`src/rtl/serial_pkg.sv`:
```
// Shared definitions for the byte-serial link (transmitter and receiver):
// default word geometry, idle comma symbol and the receiver alignment states.
package serial_pkg;

    localparam int         WIDTH_DEF      = 8;
    localparam logic [7:0] COMMA_DEF      = 8'hBC;
    localparam int         LOCK_COUNT_DEF = 4;

    typedef enum logic [1:0] {
        SEARCH = 2'd0,
        ALIGN  = 2'd1,
        ACTIVE = 2'd2
    } state_e;

endpackage

```
`src/rtl/sp_shift_reg.sv`:
```
// Serial-in shift register plus modulo-WIDTH bit counter for serial_paralelo.
// candidate is the word including the bit being sampled this edge (as LSB).
module sp_shift_reg #(
    parameter int WIDTH = 8
) (
    input  logic             clk_32f,
    input  logic             reset,
    input  logic             data_in,
    input  logic             bit_clr,
    output logic [WIDTH-1:0] candidate,
    output logic             word_end
);

    localparam int CNT_W = (WIDTH > 1) ? $clog2(WIDTH) : 1;

    logic [WIDTH-1:0] sr_q, sr_d;
    logic [CNT_W-1:0] bit_cnt_q, bit_cnt_d;

    always_comb begin
        sr_d      = {sr_q[WIDTH-2:0], data_in};
        candidate = sr_d;
        word_end  = (bit_cnt_q == CNT_W'(WIDTH - 1));
        if (bit_clr || word_end) begin
            bit_cnt_d = '0;
        end else begin
            bit_cnt_d = bit_cnt_q + CNT_W'(1);
        end
    end

    // NOTE: state registers use non-blocking assignments so every flop samples pre-edge values.
    always_ff @(posedge clk_32f or posedge reset) begin
        if (reset) begin
            sr_q      <= '0;
            bit_cnt_q <= '0;
        end else begin
            sr_q      <= sr_d;
            bit_cnt_q <= bit_cnt_d;
        end
    end

endmodule

```
`src/rtl/serial_paralelo.sv`:
```
// Receive end of the byte-serial link: comma alignment, lock and word delivery.
// Optional: define SERIAL_PARALELO_COMMA_CNT_EN to add the comma_count output.
module serial_paralelo
    import serial_pkg::*;
#(
    parameter int               WIDTH      = WIDTH_DEF,
    parameter logic [WIDTH-1:0] COMMA      = WIDTH'(COMMA_DEF),
    parameter int               LOCK_COUNT = LOCK_COUNT_DEF
) (
    input  logic             clk_32f,
    input  logic             reset,
    input  logic             data_in,
`ifdef SERIAL_PARALELO_COMMA_CNT_EN
    output logic [7:0]       comma_count,
`endif
    output logic [WIDTH-1:0] data_out,
    output logic             valid_out,
    output logic             byte_strobe,
    output logic             active
);

    localparam int CC_W = $clog2(LOCK_COUNT + 1);

    state_e           state_q, state_d;
    logic [CC_W-1:0]  comma_cnt_q, comma_cnt_d;
    logic [WIDTH-1:0] data_q, data_d;
    logic             valid_q, valid_d;
    logic             strobe_q, strobe_d;
    logic [WIDTH-1:0] candidate;
    logic             word_end;
    logic             bit_clr;
    logic             is_comma;
`ifdef SERIAL_PARALELO_COMMA_CNT_EN
    logic [7:0]       comma_count_q, comma_count_d;
`endif

    sp_shift_reg #(.WIDTH(WIDTH)) u_shift (
        .clk_32f  (clk_32f),
        .reset    (reset),
        .data_in  (data_in),
        .bit_clr  (bit_clr),
        .candidate(candidate),
        .word_end (word_end)
    );

    assign is_comma = (candidate == COMMA);

    // NOTE: every always_comb output gets a default first, so no branch can infer a latch.
    always_comb begin
        state_d     = state_q;
        comma_cnt_d = comma_cnt_q;
        data_d      = data_q;
        valid_d     = valid_q;
        strobe_d    = 1'b0;
        bit_clr     = 1'b0;
`ifdef SERIAL_PARALELO_COMMA_CNT_EN
        comma_count_d = comma_count_q;
`endif
        case (state_q)
            SEARCH: begin
                // Hold the counter at 0 so the edge after a match starts a fresh word.
                bit_clr = 1'b1;
                if (is_comma) begin
                    comma_cnt_d = CC_W'(1);
                    state_d     = (LOCK_COUNT <= 1) ? ACTIVE : ALIGN;
                end
            end
            ALIGN: begin
                if (word_end) begin
                    if (is_comma) begin
                        comma_cnt_d = comma_cnt_q + CC_W'(1);
                        if (comma_cnt_q == CC_W'(LOCK_COUNT - 1)) begin
                            state_d = ACTIVE;
                        end
                    end else begin
                        comma_cnt_d = '0;
                        state_d     = SEARCH;
                    end
                end
            end
            ACTIVE: begin
                if (word_end) begin
                    strobe_d = 1'b1;
                    if (is_comma) begin
                        valid_d = 1'b0;
`ifdef SERIAL_PARALELO_COMMA_CNT_EN
                        if (comma_count_q != 8'hFF) begin
                            comma_count_d = comma_count_q + 8'd1;
                        end
`endif
                    end else begin
                        data_d  = candidate;
                        valid_d = 1'b1;
                    end
                end
            end
            default: state_d = SEARCH;
        endcase
    end

    always_ff @(posedge clk_32f or posedge reset) begin
        if (reset) begin
            state_q     <= SEARCH;
            comma_cnt_q <= '0;
            data_q      <= '0;
            valid_q     <= 1'b0;
            strobe_q    <= 1'b0;
`ifdef SERIAL_PARALELO_COMMA_CNT_EN
            comma_count_q <= '0;
`endif
        end else begin
            state_q     <= state_d;
            comma_cnt_q <= comma_cnt_d;
            data_q      <= data_d;
            valid_q     <= valid_d;
            strobe_q    <= strobe_d;
`ifdef SERIAL_PARALELO_COMMA_CNT_EN
            comma_count_q <= comma_count_d;
`endif
        end
    end

    assign data_out    = data_q;
    assign valid_out   = valid_q;
    assign byte_strobe = strobe_q;
    assign active      = (state_q == ACTIVE);
`ifdef SERIAL_PARALELO_COMMA_CNT_EN
    assign comma_count = comma_count_q;
`endif

endmodule
```
`config.mk`:
```
export PLATFORM = asap7
export DESIGN_NAME = serial_paralelo
export DESIGN_NICKNAME = d
export VERILOG_FILES = /design/src/rtl/serial_pkg.sv /design/src/rtl/sp_shift_reg.sv /design/src/rtl/serial_paralelo.sv
export SDC_FILE = /design/constraint.sdc
export NUM_CORES = 1
export LEC_CHECK = 0
export BUFFER_PORTS_ARGS = -buffer_cell BUFx2_ASAP7_75t_R
export CAP_MARGIN = 25
export CORE_UTILIZATION = 50
export CORNER = BC
export DETAILED_ROUTE_END_ITERATION = 16
export PLACE_DENSITY = 0.74
export SYNTH_ARGS = -nofsm -noshare
export SYNTH_HDL_FRONTEND = slang
export SYNTH_SLANG_ARGS = --single-unit
```
`constraint.sdc`:
```
# times in ps, capacitances in fF
create_clock -name clk_32f -period 160 [get_ports clk_32f]
set_clock_uncertainty 20 [all_clocks]
set_input_delay 16 -clock clk_32f [delete_from_list [all_inputs] [get_ports clk_32f]]
set_output_delay 16 -clock clk_32f [all_outputs]
set_load 0.5 [all_outputs]
```
==> impl_metrics.py, run 1 <==
metrics = {
    "power": {
        "p_sw_share_pct": 31.2,
        "peakVddDrop_uv": 8210,
        "internal_power_mw": 0.227,
        "powerDensity_nw_per_um2": 14500,
        "p_seq_share_pct": 52.2,
        "clkPwrFrac_pct": 30.7,
        "power_mw": 0.330,
        "netSwitchingPower_mw": 0.103,
        "p_leak_nw": 12.1,
        "combPwrFrac_pct": 17.1,
    },
    "global_routing": {
        "grt_start_max_net_pins": 26,
        "grtUsageTotal_pct": 6.16,
        "grt_pass1_wl_um": 457,
        "grt_overflow": 0,
        "first_global_vias": 1105,
    },
    "cells_and_area": {
        "syn_to_final_growth_pct": 39.1,
        "finish.net_count": 175,
        "fin_util_pct": 74.3,
        "num_antenna_cells": 0,
        "design_area_um2": 22.8,
        "drive_gt1_share_pct": 46.8,
        "fin_cells": 211,
    },
    "placement": {
        "numPortBuffers": 13,
        "dpl_cell_area_um2": 21.6,
        "placed_cells": 199,
        "hpwl_um": 213,
        "routabilityCongestion": 0.461,
        "post-place-ws_ps": -16.0,
    },
    "setup_path": {
        "critPathRequiredTime_ps": 163,
        "crit_path_end_kind": "register",
        "crit_type": "register to register",
        "critPathLaunchType": "register",
        "worstPathMaxFanout": 3,
        "cp.arrival_ps": 183,
    },
    "synth": {
        "synth_top_area_cell": "DFFASRHQNx1",
        "synth_area_um2": 16.4,
        "synth_area_leaders": "DFFASRHQNx1, OA21x2, INVx1",
        "syn_inst": 101,
        "yosys_warnings": 1,
        "async_reset_ff_share_pct": 100,
        "avgSynthCellArea_um2": 0.162,
        "synth.most_common_cell": "DFFASRHQNx1",
        "ys_ff_latch": 25,
        "seq_area_frac_synth_pct": 57.9,
        "synth_top_cell_area_share_pct": 57.9,
        "ys.flop_type": "DFFASRHQNx1",
        "synthTopCellsByCount": "DFFASRHQNx1, INVx1, OA21x2",
        "yosysUniqueCellTypes": 26,
    },
    "timing": {
        "rsz0062_at_grt": "yes",
        "setup_viol": 15,
        "finalHoldViolCount": 0,
        "finalSetupTns_ps": -208,
        "min_period_over_period_pct": 112,
        "worst_pin_slew_ps": 54.4,
        "whs_ps": 1.80,
        "worst_slack_ps": -19.6,
        "fmaxAchievable_mhz": 5570,
        "slew_headroom_pct": 83.0,
        "period_minus_slack_ps": 180,
        "drv_slew": 0,
    },
    "clocking": {
        "insertion_delay_ps": 36,
        "htreeDepth": 1,
        "clock_sinks": 25,
        "cts-root-buf": "BUFx2",
        "cts_buffer_depth": 2,
        "clkTransAtPathRegs_ps": 29,
        "cts_inserted_buffers": 3,
        "cts_tree": "built",
    },
    "die": {
        "num_rows": 20,
        "dieArea_um2": 59.6,
        "ios": 14,
        "start_util_pct": 53.4,
        "die_x_um": 7.72,
        "fp.coreArea_um2": 30.6,
        "die_h_um": 7.72,
    },
    "run": {
        "max_cap_viol_count": 0,
    },
    "detailed_routing": {
        "num_vias": 1069,
        "drc": 0,
        "first_pass_iters": 2,
        "wl_um": 273,
        "route.m4.wl_um": 16,
        "wl_m3_um": 152,
        "first_iter_violations": 26,
        "wl_per_cell_um": 1.29,
        "viasPerCell": 5.07,
        "wl_m2_um": 92,
        "ant_nets": 0,
        "top_layer": "M5",
    },
    "hold_path": {
        "min_path_type": "input pin to asynchronous set/reset pin",
    },
    "run_status": {
        "outcome": "finished, violations left",
        "violations": "setup timing",
    },
}
## flip-flops by register name, summed over array words and instances, names as in the netlist
register,count
byte_strobe,1
comma_cnt_q,3
data_out,8
state_q,2
u_shift.bit_cnt_q,3
u_shift.sr_q,7
valid_out,1
## per-layer routing
layer  global-route usage, %  vias to the layer above
M1                         -                      431
M2                      11.8                      586
M3                      13.7                       40
M4                      1.75                       12
M6                         0                        0
M5                      2.72                        0
M7                         0                        -
## worst max-delay path, stage by stage, from the launching register on
cell,delay (ps)
DFFASRHQNx1,49
INVx3,6
OR4x2,33
BUFx6f,16
OR3x1,20
AND4x1,15
AOI21x1,9
## timing repair
| action | in CTS | in global routing |
|---|---|---|
| gates resized for setup | 5 | 1 |
| pin swaps | 4 | 13 |
| cloned | 1 | 0 |
| endpoints found under the setup margin | 15 | 15 |
| setup buffers | 1 | 1 |
| endpoints found under the hold margin | 27 | 0 |
| hold buffers | 5 | 0 |
## area by class of cell
cell class	count	area (um^2)
Multi-Input combinational cell	52	5.79
Clock buffer	4	0.292
Sequential cell	25	9.48
Inverter	23	1.11
Tap cell	40	1.17
Fill cell	152	7.86
Timing Repair Buffer	42	3.83
Tie cell	25	1.09
## placed cells by master (no fill, tap or decap), types with 3 or more instances in the layout
cell type and n:
DFFASRHQNx1 25, OR2x2 3, BUFx2 21, OA21x2 11, INVx1 20, NAND2x1 6
NOR2x1 3, AND2x2 5, AND3x1 3, TIEHIx1 25, NOR2x2 3, BUFx3 18
BUFx6f 7
## worst paths after layout
path	startpoint	endpoint	slack (ps)	depth (start not counted)
max	u_shift.sr_q[5]	comma_cnt_q[0]	-20	6
min	reset	u_shift.bit_cnt_q[1]	2	5
max reg2reg	u_shift.sr_q[5]	comma_cnt_q[0]	-20	6
min reg2reg	u_shift.sr_q[5]	u_shift.sr_q[6]	25	2
max in group asynchronous	reset	valid_out	103	5
min in group clk_32f	data_in	u_shift.sr_q[0]	5	5
## cells by family (layout without fill, tap and decap cells)
family	count (synthesis)	after routing	synth area share [%]
AND/OR/NAND/NOR	30	31	19.3
XOR/XNOR	1	1	0.980
AO/OA/AOI/OAI	20	20	14.2
other	1	25	0.267
buffers and inverters	24	69	7.31
flip-flops	25	25	57.9
## power groups by stage
stage / clock network (mW) / logic, mW / registers (mW)
6_report: 0.101 / 0.0564 / 0.172
5_1_grt: 0.110 / 0.0593 / 0.173
4_1_cts: 0.103 / 0.0555 / 0.172
3_5_place_dp: 0 / 0.0526 / 0.178
3_3_place_gp: 0 / 0.0520 / 0.177
2_1_floorplan: 0 / 0.0332 / 0.178
(Power assumes the default switching activity.)
==> inputs of run 2 (changes only) <==
--- a/config.mk
+++ b/config.mk
@@ -5,12 +5,12 @@
 export SDC_FILE = /design/constraint.sdc
 export NUM_CORES = 1
 export LEC_CHECK = 0
-export BUFFER_PORTS_ARGS = -buffer_cell BUFx2_ASAP7_75t_R
 export CAP_MARGIN = 25
 export CORE_UTILIZATION = 50
 export CORNER = BC
 export DETAILED_ROUTE_END_ITERATION = 16
-export PLACE_DENSITY = 0.74
+export DONT_BUFFER_PORTS = 1
+export PLACE_DENSITY = 0.7
 export SYNTH_ARGS = -nofsm -noshare
 export SYNTH_HDL_FRONTEND = slang
 export SYNTH_SLANG_ARGS = --single-unit
==> impl_metrics.py, run 2 (synthesis results as in run 1) <==
metrics = {
    "die": {
        "die_x_um": 7.72,
        "dieArea_um2": 59.6,
        "die_h_um": 7.72,
        "start_util_pct": 53.4,
        "ios": 14,
        "num_rows": 20,
        "fp.coreArea_um2": 30.6,
    },
    "detailed_routing": {
        "first_iter_violations": 18,
        "num_vias": 1094,
        "wl_um": 270,
        "viasPerCell": 5.39,
        "wl_per_cell_um": 1.33,
        "first_pass_iters": 2,
        "ant_nets": 0,
        "drc": 0,
    },
    "power": {
        "p_sw_share_pct": 32.8,
        "combPwrFrac_pct": 16.7,
        "internal_power_mw": 0.223,
        "peakVddDrop_uv": 11700,
        "powerDensity_nw_per_um2": 15200,
        "p_seq_share_pct": 52.0,
        "netSwitchingPower_mw": 0.109,
        "p_leak_nw": 11.2,
        "clkPwrFrac_pct": 31.4,
    },
    "clocking": {
        "clock_sinks": 25,
        "cts_tree": "built",
        "clkTransAtPathRegs_ps": 32,
        "insertion_delay_ps": 37,
        "cts_inserted_buffers": 3,
        "htreeDepth": 1,
        "cts-root-buf": "BUFx2",
        "cts_buffer_depth": 2,
    },
    "setup_path": {
        "crit_path_end_kind": "register",
        "cp.arrival_ps": 190,
        "critPathRequiredTime_ps": 164,
        "cp_slowest_stage_delay_ps": 49,
        "crit_cells": 5,
        "crit_slowest_cell": "DFFASRHQNx1",
        "critPathLaunchType": "register",
        "reg2reg_from": "u_shift.sr_q[5]",
        "r2r_end": "comma_cnt_q[2]",
        "cp.buffers_inverters": 1,
        "cp-endpoint": "comma_cnt_q[2]",
        "crit_type": "register to register",
        "crit_family": "simple AND/OR/NAND/NOR gates",
        "rr_worst_depth": 5,
        "rrSetupSlack_ps": -25,
        "worstPathMaxFanout": 6,
        "worstPathCellList": "INVx3, OR4x2, NOR2x2, AND3x1, AO221x2",
        "worstSetupStartpoint": "u_shift.sr_q[5]",
    },
    "placement": {
        "numPortBuffers": 0,
        "post-place-ws_ps": -19.7,
        "hpwl_um": 194,
        "placed_cells": 187,
        "routabilityCongestion": 0.472,
    },
    "timing": {
        "worst_pin_slew_ps": 85.6,
        "finalHoldViolCount": 0,
        "slew_headroom_pct": 73.2,
        "setup_viol": 15,
        "rsz0062_at_grt": "yes",
        "drv_slew": 0,
        "min_period_over_period_pct": 116,
        "worst_slack_ps": -25.2,
        "fmaxAchievable_mhz": 5400,
        "whs_ps": 2.42,
        "period_minus_slack_ps": 185,
    },
    "run_status": {
        "violations": "setup timing",
        "outcome": "finished, violations left",
    },
    "global_routing": {
        "grt_overflow": 0,
        "grt_pass1_wl_um": 459,
        "grtUsageTotal_pct": 5.96,
        "first_global_vias": 1044,
        "grt_start_max_net_pins": 26,
    },
    "cells_and_area": {
        "drive_gt1_share_pct": 44.2,
        "fin_cells": 203,
        "num-fill-cells": 162,
        "num_antenna_cells": 0,
        "fin_util_pct": 71.6,
        "finish.net_count": 167,
        "final_cell_mix": "DFFASRHQNx1, TIEHIx1, BUFx3, INVx1",
        "syn_to_final_growth_pct": 34.0,
        "largest_reg_flops": 8,
    },
    "run": {
        "max_cap_viol_count": 0,
    },
    "hold_path": {
        "min_path_type": "input pin to asynchronous set/reset pin",
    },
}
## run 2: changes by cell type in the layout (fill, tap and decap cells not counted), sizes merged
| cell | change |
|---|---|
| BUF | -9 |
| INV | +1 |
## run 2: worst min path at each step
| stage | end | slack [ps] |
|---|---|---|
| 4_1_cts | u_shift.sr_q[0] | 4 |
| 3_3_place_gp | u_shift.sr_q[0] | -14 |
| 6_report | u_shift.bit_cnt_q[0] | 2 |
| 5_1_grt | u_shift.sr_q[0] | 3 |
| 3_5_place_dp | u_shift.sr_q[0] | -14 |
| 2_1_floorplan | u_shift.sr_q[0] | -14 |
## run 2: power groups by stage
stage          Sequential, mW  Clock (mW)  Combinational, mW
2_1_floorplan           0.178           0             0.0332
3_3_place_gp            0.178           0             0.0481
3_5_place_dp            0.178           0             0.0486
4_1_cts                 0.173       0.106             0.0541
5_1_grt                 0.173       0.115             0.0580
6_report                0.173       0.104             0.0554
## run 2: through the flow
| stage | TNS [ps] | power (mW) | cell area (um^2) |
|---|---|---|---|
| after floorplan | -156 | 0.211 | 17.4 |
| after global placement | -212 | 0.226 | 20.6 |
| after detailed placement | -234 | 0.226 | 20.6 |
| after CTS | -255 | 0.333 | 21.7 |
| after global routing | -334 | 0.346 | 21.9 |
| final | -285 | 0.332 | 21.9 |
## run 2: worst register-to-register path: cells and delay by family (launching register included)
| family | cells | stage delay [ps] |
|---|---|---|
| AO/OA/AOI/OAI | 1 | 22 |
| AND/OR/NAND/NOR | 3 | 76 |
| flip-flops | 1 | 49 |
| buffers and inverters | 1 | 6 |
## run 2: layout make-up
type / count / area [um^2] / share of cell area (%)
clock buffers: 3 / 0.219 / 0.998
clock inverters: 1 / 0.0875 / 0.399
inverters: 23 / 1.11 / 5.06
multi-input cells: 52 / 5.79 / 26.4
flip-flops and latches: 25 / 9.48 / 43.2
well taps: 40 / 1.17 / 5.32
tie cells: 25 / 1.09 / 4.99
repair buffers: 34 / 2.97 / 13.6
## run 2: timing repair
item / 4_1_cts / 5_1_grt
hold buffers: 8 / 0
gates resized for setup: 2 / 0
pin swaps: 6 / 4
endpoints found under the hold margin: 31 / 0
gates cloned: 1 / 0
endpoints found under the setup margin: 15 / 15
setup buffers: 1 / 2
## run 2: layer usage
metal / routed length [um] / vias to the layer above / global-route usage, %
M1: - / 415 / -
M2: 101 / 603 / 13.7
M3: 133 / 67 / 12.1
M4: 27 / 9 / 2.03
M5: 7 / 0 / 1.29
M6: 0 / 0 / 0
M7: 0 / - / 0
==> inputs of run 3 (changes only) <==
--- a/config.mk
+++ b/config.mk
@@ -10,7 +10,7 @@
 export CORNER = BC
 export DETAILED_ROUTE_END_ITERATION = 16
 export DONT_BUFFER_PORTS = 1
-export PLACE_DENSITY = 0.7
+export PLACE_DENSITY = 0.68
 export SYNTH_ARGS = -nofsm -noshare
 export SYNTH_HDL_FRONTEND = slang
 export SYNTH_SLANG_ARGS = --single-unit
==> impl_metrics.py, run 3 (synthesis results as in run 1) <==
metrics = {
    "global_routing": {
        "grtUsageTotal_pct": 6.22,
        "grt_overflow": 0,
        "grt_busiest_layer": "M2",
        "grt_start_max_net_pins": 26,
        "gr-usage-m2_pct": 13.5,
        "grt_pass1_wl_um": 461,
        "first_global_vias": 1051,
        "grtUsagem3_pct": 12.9,
        "grt_use_m4_pct": 1.89,
    },
    "setup_path": {
        "crit_type": "register to register",
        "rr_worst_depth": 5,
        "critPathRequiredTime_ps": 164,
        "rrSetupSlack_ps": -28,
        "cp.arrival_ps": 192,
        "worstPathMaxFanout": 5,
        "worstSetupStartpoint": "u_shift.sr_q[5]",
        "reg2reg_from": "u_shift.sr_q[5]",
        "crit_path_end_kind": "register",
        "critPathLaunchType": "register",
        "r2r_end": "comma_cnt_q[1]",
    },
    "placement": {
        "numPortBuffers": 0,
        "dpl_cell_area_um2": 20.6,
        "placed_cells": 186,
        "post-place-ws_ps": -18.8,
        "hpwl_um": 202,
        "routabilityCongestion": 0.488,
    },
    "detailed_routing": {
        "wl_per_cell_um": 1.39,
        "first_pass_iters": 2,
        "num_vias": 1088,
        "drc": 0,
        "wl_um": 284,
        "ant_nets": 0,
        "first_iter_violations": 22,
        "viasPerCell": 5.33,
    },
    "clocking": {
        "insertion_delay_ps": 38,
        "htreeDepth": 1,
        "cts_buffer_depth": 2,
        "cts-root-buf": "BUFx2",
        "clock_sinks": 25,
        "cts_inserted_buffers": 3,
        "cts_tree": "built",
        "clkTransAtPathRegs_ps": 34,
    },
    "run_status": {
        "outcome": "finished, violations left",
        "violations": "setup timing",
    },
    "cells_and_area": {
        "design_area_um2": 22.6,
        "fin_util_pct": 74.0,
        "seq_area_um2": 9.48,
        "num-fill-cells": 158,
        "final_cell_mix": "DFFASRHQNx1, TIEHIx1, BUFx3, INVx1",
        "syn_to_final_growth_pct": 38.4,
        "finish.net_count": 168,
        "largest_reg_flops": 8,
        "multi_input_area_um2": 6.08,
        "drive_gt1_share_pct": 47.6,
        "num_antenna_cells": 0,
        "fin_cells": 204,
    },
    "timing": {
        "worst_pin_slew_ps": 78.7,
        "finalHoldViolCount": 0,
        "rsz0062_at_grt": "yes",
        "whs_ps": 1.82,
        "setup_viol": 15,
        "fmaxAchievable_mhz": 5330,
        "period_minus_slack_ps": 188,
        "drv_slew": 0,
        "worst_slack_ps": -27.6,
        "min_period_over_period_pct": 117,
        "finalSetupTns_ps": -299,
        "slew_headroom_pct": 75.4,
    },
    "die": {
        "ios": 14,
        "die_x_um": 7.72,
        "dieArea_um2": 59.6,
        "die_h_um": 7.72,
        "start_util_pct": 53.4,
        "fp.coreArea_um2": 30.6,
        "num_rows": 20,
    },
    "hold_path": {
        "min_path_type": "input pin to asynchronous set/reset pin",
    },
    "power": {
        "peakVddDrop_uv": 9380,
        "powerDensity_nw_per_um2": 14800,
        "power_mw": 0.335,
        "p_leak_nw": 12.5,
    },
    "run": {
        "max_cap_viol_count": 0,
    },
}
run 3: what timing repair did:
action / in CTS / in global routing
gates cloned: 1 / 0
setup buffers: 1 / 4
endpoints found under the hold margin: 32 / 0
resized for setup: 4 / 4
hold buffers: 8 / 0
pin swaps: 9 / 14
setup endpoints to repair: 15 / 15
run 3: worst max-delay path by stage:
stage / to / slack [ps] / cells after the start
global placement: comma_cnt_q[2] / -18 / 6
CTS: comma_cnt_q[1] / -25 / 5
global route: comma_cnt_q[0] / -32 / 6
detailed placement: comma_cnt_q[0] / -19 / 6
floorplan: data_out[0] / -21 / 6
finish: comma_cnt_q[1] / -28 / 5
run 3: final cells by class:
type                       count  area share [%]
sequential                    25            41.9
multi-input combinational     52            26.9
timing repair buffer          35            15.1
tap                           40            5.15
inverter                      23            4.89
tie                           25            4.83
clock buffer                   3           0.966
clock inverter                 1           0.386
run 3: worst max-delay path, stage by stage, from the launching register on:
cell and delay (ps):
DFFASRHQNx1 50, INVx3 6, OR4x2 38, NOR2x2 15, AND3x1 22, AO221x2 22
run 3: where the power goes:
group          internal [mW]  total (mW)  switching, mW
registers              0.166       0.173        0.00646
clock network         0.0302       0.106         0.0754
logic                 0.0274      0.0569         0.0295
run 3: per-layer routing:
layer	vias up	wire length (um)
M7	-	0
M6	0	0
M5	0	10
M4	11	28
M3	66	142
M2	594	102
M1	417	-
